## src/rtl/serial_adder_ctrl_pkg.sv

```systemverilog
// Shared constants for the bit-serial adder: FSM encodings, default width, counter sizing.
package serial_adder_ctrl_pkg;

  localparam int DEFAULT_WIDTH = 8;

  localparam logic [1:0] ST_IDLE = 2'd0;
  localparam logic [1:0] ST_RUN  = 2'd1;
  localparam logic [1:0] ST_DONE = 2'd2;

  // Counter must hold 0..WIDTH-1; never narrower than one bit.
  function automatic int cnt_bits(input int width);
    return (width < 2) ? 1 : $clog2(width + 1);
  endfunction

endpackage

```

## src/rtl/serial_adder_ctrl_if.sv

```systemverilog
// Request/result bundle of the serial adder; Ovf_o exists only with SERIAL_ADDER_OVF_EN.
interface serial_adder_ctrl_if
  import serial_adder_ctrl_pkg::*;
#(
  parameter int WIDTH = DEFAULT_WIDTH
);

  logic             Start_i;
  logic [WIDTH-1:0] A_i;
  logic [WIDTH-1:0] B_i;
  logic             C_i;
  logic             Busy_o;
  logic             Done_o;
  logic [WIDTH-1:0] S_o;
  logic             C_o;

`ifdef SERIAL_ADDER_OVF_EN
  logic             Ovf_o;

  modport master (output Start_i, A_i, B_i, C_i,
                  input  Busy_o, Done_o, S_o, C_o, Ovf_o);
  modport slave  (input  Start_i, A_i, B_i, C_i,
                  output Busy_o, Done_o, S_o, C_o, Ovf_o);
`else
  modport master (output Start_i, A_i, B_i, C_i,
                  input  Busy_o, Done_o, S_o, C_o);
  modport slave  (input  Start_i, A_i, B_i, C_i,
                  output Busy_o, Done_o, S_o, C_o);
`endif

endinterface

```

## src/rtl/full_adder.sv

```systemverilog
// One-bit full adder cell, purely combinational (zero latency, no flow control).
module full_adder (
  input  logic a,
  input  logic b,
  input  logic ci,
  output logic s,
  output logic co
);

  assign s  = a ^ b ^ ci;
  assign co = (a & b) | (ci & (a ^ b));

endmodule

```

## src/rtl/serial_adder_ctrl.sv

```systemverilog
// Bit-serial adder: one full_adder cell, LSB first; Done_o WIDTH cycles after accept, Start_i ignored while busy.
// Optional signed-overflow output under SERIAL_ADDER_OVF_EN.
module serial_adder_ctrl
  import serial_adder_ctrl_pkg::*;
#(
  parameter int WIDTH = DEFAULT_WIDTH
) (
  input  logic               Clk_i,
  input  logic               Rst_ni,
  serial_adder_ctrl_if.slave bus
);

  localparam int            CW   = cnt_bits(WIDTH);
  localparam logic [CW-1:0] LAST = CW'(WIDTH - 1);

  logic [1:0]       state;
  logic [CW-1:0]    cnt;
  logic [WIDTH-1:0] a_sh;
  logic [WIDTH-1:0] b_sh;
  logic [WIDTH-1:0] s_sh;
  logic [WIDTH-1:0] s_nxt;
  logic [WIDTH-1:0] s_q;
  logic             cy_q;
  logic             c_q;
  logic             fa_s;
  logic             fa_co;
  logic             last_bit;

  full_adder u_fa (
    .a  (a_sh[0]),
    .b  (b_sh[0]),
    .ci (cy_q),
    .s  (fa_s),
    .co (fa_co)
  );

  // New sum bit enters at the MSB so the LSB lands at bit 0 after WIDTH shifts.
  assign s_nxt    = (s_sh >> 1) | (WIDTH'(fa_s) << (WIDTH - 1));
  assign last_bit = (state == ST_RUN) && (cnt == LAST);

  always_ff @(posedge Clk_i or negedge Rst_ni) begin
    if (!Rst_ni) begin
      state <= ST_IDLE;
      cnt   <= '0;
      a_sh  <= '0;
      b_sh  <= '0;
      s_sh  <= '0;
      cy_q  <= 1'b0;
      s_q   <= '0;
      c_q   <= 1'b0;
    end else begin
      case (state)
        ST_IDLE: begin
          if (bus.Start_i) begin
            a_sh  <= bus.A_i;
            b_sh  <= bus.B_i;
            cy_q  <= bus.C_i;
            cnt   <= '0;
            state <= ST_RUN;
          end
        end
        ST_RUN: begin
          s_sh <= s_nxt;
          a_sh <= a_sh >> 1;
          b_sh <= b_sh >> 1;
          cy_q <= fa_co;
          cnt  <= cnt + 1'b1;
          if (last_bit) begin
            s_q   <= s_nxt;
            c_q   <= fa_co;
            state <= ST_DONE;
          end
        end
        ST_DONE: state <= ST_IDLE;
        default: state <= ST_IDLE;
      endcase
    end
  end

`ifdef SERIAL_ADDER_OVF_EN
  logic ovf_q;

  // Carry into the MSB is cy_q during the last bit; carry out is fa_co.
  always_ff @(posedge Clk_i or negedge Rst_ni) begin
    if (!Rst_ni) begin
      ovf_q <= 1'b0;
    end else if (last_bit) begin
      ovf_q <= cy_q ^ fa_co;
    end
  end

  assign bus.Ovf_o = ovf_q;
`endif

  assign bus.Busy_o = (state != ST_IDLE);
  assign bus.Done_o = (state == ST_DONE);
  assign bus.S_o    = s_q;
  assign bus.C_o    = c_q;

endmodule
```

## src/flat_wrapper.sv

```systemverilog
// flat-port wrapper written by rule: the top's interface ports become plain ports
module serial_adder_ctrl_flat import serial_adder_ctrl_pkg::*;
#(
  parameter int WIDTH = DEFAULT_WIDTH
)
  (Clk_i, Rst_ni, bus_Start_i, bus_A_i, bus_B_i, bus_C_i, bus_Busy_o, bus_Done_o, bus_S_o, bus_C_o);
  serial_adder_ctrl_if #(.WIDTH(WIDTH)) bus_i ();
  input  logic Clk_i;
  input  logic Rst_ni;
  input wire logic [$bits(bus_i.Start_i)-1:0] bus_Start_i;
  input wire logic [$bits(bus_i.A_i)-1:0] bus_A_i;
  input wire logic [$bits(bus_i.B_i)-1:0] bus_B_i;
  input wire logic [$bits(bus_i.C_i)-1:0] bus_C_i;
  output wire logic [$bits(bus_i.Busy_o)-1:0] bus_Busy_o;
  output wire logic [$bits(bus_i.Done_o)-1:0] bus_Done_o;
  output wire logic [$bits(bus_i.S_o)-1:0] bus_S_o;
  output wire logic [$bits(bus_i.C_o)-1:0] bus_C_o;
  assign bus_i.Start_i = bus_Start_i;
  assign bus_i.A_i = bus_A_i;
  assign bus_i.B_i = bus_B_i;
  assign bus_i.C_i = bus_C_i;
  assign bus_Busy_o = bus_i.Busy_o;
  assign bus_Done_o = bus_i.Done_o;
  assign bus_S_o = bus_i.S_o;
  assign bus_C_o = bus_i.C_o;
  serial_adder_ctrl #(.WIDTH(WIDTH)) u_core (.Clk_i(Clk_i), .Rst_ni(Rst_ni), .bus(bus_i));
endmodule
```

## config.mk

```make
export PLATFORM = ihp-sg13g2
export DESIGN_NAME = serial_adder_ctrl_flat
export DESIGN_NICKNAME = d
export VERILOG_FILES = /design/src/rtl/serial_adder_ctrl_pkg.sv /design/src/rtl/serial_adder_ctrl_if.sv /design/src/rtl/full_adder.sv /design/src/rtl/serial_adder_ctrl.sv /design/src/flat_wrapper.sv
export SDC_FILE = /design/constraint.sdc
export NUM_CORES = 1
export LEC_CHECK = 0
export ABC_AREA = 1
export BUFFER_PORTS_ARGS = -buffer_cell sg13g2_buf_2
export CORE_AREA = 22 22 99 102
export CTS_CLUSTER_SIZE = 8
export DETAILED_ROUTE_END_ITERATION = 8
export DIE_AREA = 0 0 121 124
export PLACE_DENSITY = 0.85
export SYNTH_ARGS = -nofsm -noshare
export SYNTH_HDL_FRONTEND = slang
export SYNTH_SLANG_ARGS = --single-unit
export TNS_END_PERCENT = 5
```

## constraint.sdc

```tcl
create_clock -name Clk_i -period 1.1 [get_ports Clk_i]
set_input_delay 0.11 -clock Clk_i [delete_from_list [all_inputs] [get_ports Clk_i]]
set_output_delay 0.11 -clock Clk_i [all_outputs]
set_load 0.1 [all_outputs]
```

==> impl_metrics.yaml, run 1 <==
run_status:
  status: "finished, final reports clean"
placement:
  hpwl_mm: 4.35
  portBuffers: 30
  dp_cells: 239
  place_congestion: 0.487
critical_path:
  crit_path_end_kind: "register"
  r2r-end: "u_core.b_sh[3]"
  ff2ff_path_depth: 6
  cp_data_arrival_time_ns: 1.12
  rrSetupSlack_ns: 0.09
  r2r_start: "u_core.state[0]"
  worstSetupPathType: "reg -> reg"
  cp-endpoint: "u_core.b_sh[3]"
  critPathMaxFanout: 8
  critPathLaunch: "u_core.state[0]"
  required_ns: 1.21
  start_kind: "register"
finish:
  fill_cells: 304
  drive_above_1_share_pct: 21.4
  synthToLayoutAreaGrowth_pct: 16.4
  nNetsFinal: 273
  n_antenna_cell: 0
  final_cells: 252
clocking:
  clkSlewWorstSetupHoldPaths_ns: 0.04
  cts.sinks: 39
  clock_path_buffers: 2
  cts_tree: "built"
  cts_root_buf: "buf_4"
  numCtsBuffers: 9
  htree_levels: 3
  clk_latency_ns: 0.23
pwr:
  vdd_drop_max_v: 0.0140
  leakagePower_nw: 152
  cellPowerDensity_nw_per_um2: 1470
sta:
  post-route-min-period_ns: 1.01
  setup_viol: 0
  tns_ns: 0
  finalMaxSlewViolations: 0
  fmax_ghz: 0.989
  post-route-period-util_pct: 91.9
  rsz0062_at_grt: "no"
  clock_skew_ns: 0.00312
  maxSlewHeadroom_pct: 91.3
  hold_violations: 0
  tightest_slew_ns: 0.219
  drv_fanout: 0
route:
  dr.pass1.iters: 4
  via_count: 1437
  drc: 0
  ant_nets: 0
  wire_per_inst_um: 22.0
  drt_iter0_drc: 81
  via_per_inst: 5.70
  routed_wl_mm: 5.53
floorplan:
  ios: 31
  die_h_um: 124
  start_util_pct: 54.5
  dieArea_um2: 15000
  num_rows: 20
  core-area_um2: 5810
  tap_cells: 0
  dieWidth_um: 121
synth:
  syn_area_per_cell_um2: 16.2
  ys_seq_area_share_pct: 60.3
  synth.most_common_cell: "nand2_1"
  synthTopCellsByCount: "nand2_1, dfrbpq_1, o21ai_1"
  netlist.area_leader.share_pct: 60.3
  synth_compound_area_share_pct: 9.85
  synth.distinct_cells: 15
  synth_comb_area_leader: "simple AND/OR/NAND/NOR gates"
  yosysTopAreaCell: "dfrbpq_1"
  synthMuxAreaShare_pct: 0
  synth_seq_cells: 39
  syn_inst: 196
  syn-num-nets: 216
  ys.flop_type: "dfrbpq_1"
  synthSimpleGateAreaFrac_pct: 24.4
  synth_area_um2: 3170
  yosys_warnings: 1
  synthTopCellsByArea: "dfrbpq_1, nand2_1, o21ai_1"
  synth-xor-area-share_pct: 0.458
min_path:
  hp-class: "in -> reg"
  hold_depth: 3
grt:
  grt_pass1_wl_mm: 8.79
  grt_antenna_before_repair: 0
  grt_usage_pct: 5.42
  grt_max_degree: 9
  grt_overflow: 0
  grt_pass1_vias: 1461
flow_run:
  cap_violations: 0
final cells by class:
cell class | instances | area (µm²) | area share, %
Inverter | 15 | 88.9 | 2.41
Sequential cell | 39 | 1910 | 51.8
Multi-Input combinational cell | 136 | 1100 | 29.8
Clock buffer | 9 | 131 | 3.55
Clock inverter | 1 | 5.44 | 0.148
Timing Repair Buffer | 52 | 452 | 12.3
cell usage in the layout (no fill, tap or decap), drive strengths merged:
master,instances
a21oi,7
a22oi,2
buf,61
dfrbpq,39
inv,16
nand2,70
nand3,11
nor2,20
o21ai,25
xnor2,1
metrics by stage:
stage | utilization [%] | total power [mW] | setup WS, ns | hold slack, ns | instance area (µm²)
global route | 63.5 | 5.70 | 0.0120 | 0.0478 | 3690
CTS | 62.9 | 5.39 | 0.0396 | 0.0516 | 3650
floorplan | - | 4.34 | 0.115 | 0.207 | 3170
global placement | 60.5 | 4.71 | 0.133 | 0.271 | 3510
finish | 63.5 | 5.41 | 0.0893 | 0.0585 | 3690
detailed placement | 60.5 | 4.79 | 0.0628 | 0.279 | 3510
per-layer routing:
| metal | track usage (%) | wire, µm |
|---|---|---|
| Metal2 | 14.1 | 3160 |
| Metal3 | 8.17 | 2230 |
| Metal4 | 0.0935 | 148 |
| Metal5 | 0 | 0 |
worst max-delay path, cell delays in order (launching register included):
cell and delay [ns]:
dfrbpq_1 0.26, inv_4 0.05, nor2_2 0.15, buf_4 0.17, buf_2 0.12, a22oi_1 0.08, nand2_1 0.04
registers in the layout, summed over array words and instances, names as in the netlist:
register / count
u_core.a_sh: 8
u_core.b_sh: 8
u_core.bus.C_o: 1
u_core.bus.S_o: 8
u_core.cnt: 4
u_core.cy_q: 1
u_core.s_sh: 7
u_core.state: 2
kinds of logic after synthesis:
logic type      after synthesis
compound gates               34
buf+inv                      21
xor+xnor                      1
flops                        39
simple gates                101
worst min path at each step:
stage	start	end	slack (ns)
after global routing	bus_A_i[7]	u_core.a_sh[7]	0.05
after CTS	bus_A_i[7]	u_core.a_sh[7]	0.05
final	bus_A_i[7]	u_core.a_sh[7]	0.06
after global placement	u_core.s_sh[2]	u_core.bus.S_o[1]	0.27
after detailed placement	u_core.cnt[3]	u_core.state[1]	0.28
after floorplan	Rst_ni	u_core.a_sh[0]	0.21
where the power goes:
part	total [mW]	switching, mW	internal [mW]
clock network	0.612	0.310	0.302
registers	3.03	0.239	2.79
logic	1.76	1.23	0.534
repair_timing:
action / in CTS / in global routing
hold buffers: 0 / 0
setup buffers: 0 / 3
setup endpoints to repair: 0 / 19
gates resized for setup: 0 / 4
Power figures use the tool's default switching activity.
==> inputs of run 2 (changes only) <==
--- a/config.mk
+++ b/config.mk
@@ -7,12 +7,13 @@
 export LEC_CHECK = 0
 export ABC_AREA = 1
 export BUFFER_PORTS_ARGS = -buffer_cell sg13g2_buf_2
-export CORE_AREA = 22 22 99 102
+export CORE_AREA = 22 22 103 106
 export CTS_CLUSTER_SIZE = 8
 export DETAILED_ROUTE_END_ITERATION = 8
-export DIE_AREA = 0 0 121 124
-export PLACE_DENSITY = 0.85
+export DIE_AREA = 0 0 125 128
+export PLACE_DENSITY = 0.84
 export SYNTH_ARGS = -nofsm -noshare
 export SYNTH_HDL_FRONTEND = slang
+export SYNTH_HIERARCHICAL = 1
 export SYNTH_SLANG_ARGS = --single-unit
 export TNS_END_PERCENT = 5
==> run 2 against run 1 <==
- hold slack improved by 0.011 ns
- clock skew increased by 0.0015 ns
- combinational power increased by 11%
- critical path type is now reg -> out
- register-to-register slack improved by 0.04 ns
- via count increased by 0.63%
- largest cell class unchanged
- power increased by 4.4%
==> impl_metrics.yaml, run 2 <==
run_status:
  status: "finished, final reports clean"
finish:
  most-common-layout-cells: "nand2_1, dfrbpq_1, buf_2"
  synthToLayoutAreaGrowth_pct: 11.3
  ff_latch_area_um2: 1910
  drive_above_1_share_pct: 26.2
  final_common_cell: "nand2_1"
  fill_cells: 364
  multi_input_area_um2: 1250
  nNetsFinal: 284
  n_antenna_cell: 0
  fin_area_um2: 3880
clocking:
  cts.sinks: 39
  ctsResizeCount: 0
  post-cts-setup-buffers: 0
  cts_root_buf: "buf_4"
  htree_levels: 3
  clkSlewWorstSetupHoldPaths_ns: 0.04
  postCtsHoldBufs: 0
  clock_path_buffers: 2
  cts_tree: "built"
  clk_latency_ns: 0.22
  numCtsBuffers: 9
synth:
  yosysTopAreaCell: "dfrbpq_1"
  ys.flop_type: "dfrbpq_1"
  synth_seq_cells: 39
  synthTopCellsByCount: "nand2_1, dfrbpq_1, nand3_1"
  netlist.area_leader.share_pct: 54.8
  syn-num-nets: 227
  synthTopCellsByArea: "dfrbpq_1, nand2_1, nand3_1"
  syn_inst: 207
  syn_area_per_cell_um2: 16.8
  ys_seq_area_share_pct: 54.8
  synth.most_common_cell: "nand2_1"
  yosys_warnings: 5
  synth.distinct_cells: 23
  synth_area_um2: 3490
sta:
  tightest_slew_ns: 0.217
  post-route-min-period_ns: 0.995
  finalMaxSlewViolations: 0
  clock_skew_ns: 0.00466
  hold_violations: 0
  post-route-period-util_pct: 90.4
  drv_fanout: 0
  fmax_ghz: 1.01
  maxSlewHeadroom_pct: 91.4
  rsz0062_at_grt: "no"
  setup_viol: 0
  timing.hold.ws_ns: 0.0690
  tns_ns: 0
critical_path:
  cp-endpoint: "bus_Busy_o"
  start_kind: "register"
  critPathMaxFanout: 8
  crit_path_end_kind: "output port"
  worstSetupPathType: "reg -> out"
  required_ns: 0.99
  r2r_start: "u_core/cnt[0]"
  cp_data_arrival_time_ns: 0.88
  ff2ff_path_depth: 6
  r2r-end: "u_core/bus.S_o[6]"
  critPathLaunch: "u_core/state[0]"
  rrSetupSlack_ns: 0.13
min_path:
  hp-class: "in -> reg"
route:
  wire_per_inst_um: 20.7
  via_per_inst: 5.50
  drt_iter0_drc: 82
  dr.pass1.iters: 4
  ant_nets: 0
  via_count: 1446
  routed_wl_mm: 5.45
  drc: 0
grt:
  grt_max_degree: 9
  grt_antenna_before_repair: 0
  grt_usage_pct: 5.09
  grt_pass1_wl_mm: 8.97
  grt_overflow: 0
  grt_pass1_vias: 1529
floorplan:
  num_rows: 22
  die_h_um: 128
  start_util_pct: 52.0
  tap_cells: 0
  dieArea_um2: 16000
  ios: 31
  core-area_um2: 6710
  dieWidth_um: 125
pwr:
  cellPowerDensity_nw_per_um2: 1450
  leakagePower_nw: 198
  vdd_drop_max_v: 0.0277
placement:
  place_congestion: 0.507
  portBuffers: 30
  hpwl_mm: 4.23
  postPlaceCellArea_um2: 3740
flow_run:
  cap_violations: 0
==> run 2: worst min path at each step <==
stage / slack, ns / end / start / depth (start not counted)
after global routing: 0.06 / u_core/b_sh[7] / bus_B_i[7] / 3
final: 0.07 / u_core/b_sh[7] / bus_B_i[7] / 3
after global placement: 0.28 / u_core/bus.C_o / u_core/bus.C_o / 2
after detailed placement: 0.28 / u_core/bus.S_o[2] / u_core/bus.S_o[2] / 2
after CTS: 0.06 / u_core/b_sh[7] / bus_B_i[7] / 3
after floorplan: 0.21 / u_core/a_sh[0] / Rst_ni / 0
==> run 2: per-layer routing <==
| metal | wire, µm | share of wire, % | global-route usage, % | up-vias |
|---|---|---|---|---|
| Metal5 | 0 | 0 | 0 | - |
| Metal1 | - | - | - | 806 |
| Metal4 | 69 | 1.3 | 0 | 0 |
| Metal2 | 3190 | 59 | 14.5 | 624 |
| Metal3 | 2190 | 40 | 7.01 | 16 |
==> run 2: logic make-up (layout without fill, tap and decap cells) <==
group,count (synthesis),count (layout),synth area share (%)
AO/OA/AOI/OAI,25,25,6.82
flip-flops,39,39,54.8
multiplexers,1,1,0.521
AND/OR/NAND/NOR,115,115,28.0
buffers and inverters,26,82,9.42
XOR/XNOR,1,1,0.416
==> run 2: power by group <==
| part | internal [mW] | switching (mW) |
|---|---|---|
| registers | 2.82 | 0.250 |
| clock network | 0.302 | 0.309 |
| logic | 0.635 | 1.32 |
==> run 2: worst max-delay path, cell delays in order, from the launching register on <==
cell      delay [ns]
dfrbpq_2        0.23
inv_8           0.03
buf_1           0.16
nand2_1         0.09
buf_4           0.15
==> run 2: layout make-up <==
cell class / instances / share of cell area [%]
flip-flops and latches: 39 / 49.3
inverters: 16 / 2.81
clock buffers: 9 / 3.37
multi-input cells: 142 / 32.1
repair buffers: 56 / 12.3
clock inverters: 1 / 0.140
==> run 2: per-stage QoR <==
step                std cells  power [mW]  setup WS (ns)  utilization (%)
finish                    263        5.64          0.105             57.9
global route              263        5.98         0.0225             57.9
CTS                       263        5.66        0.00225             57.7
detailed placement        253        5.05          0.127             55.7
global placement          253        4.98          0.154             55.7
floorplan                 207        4.80          0.104                -
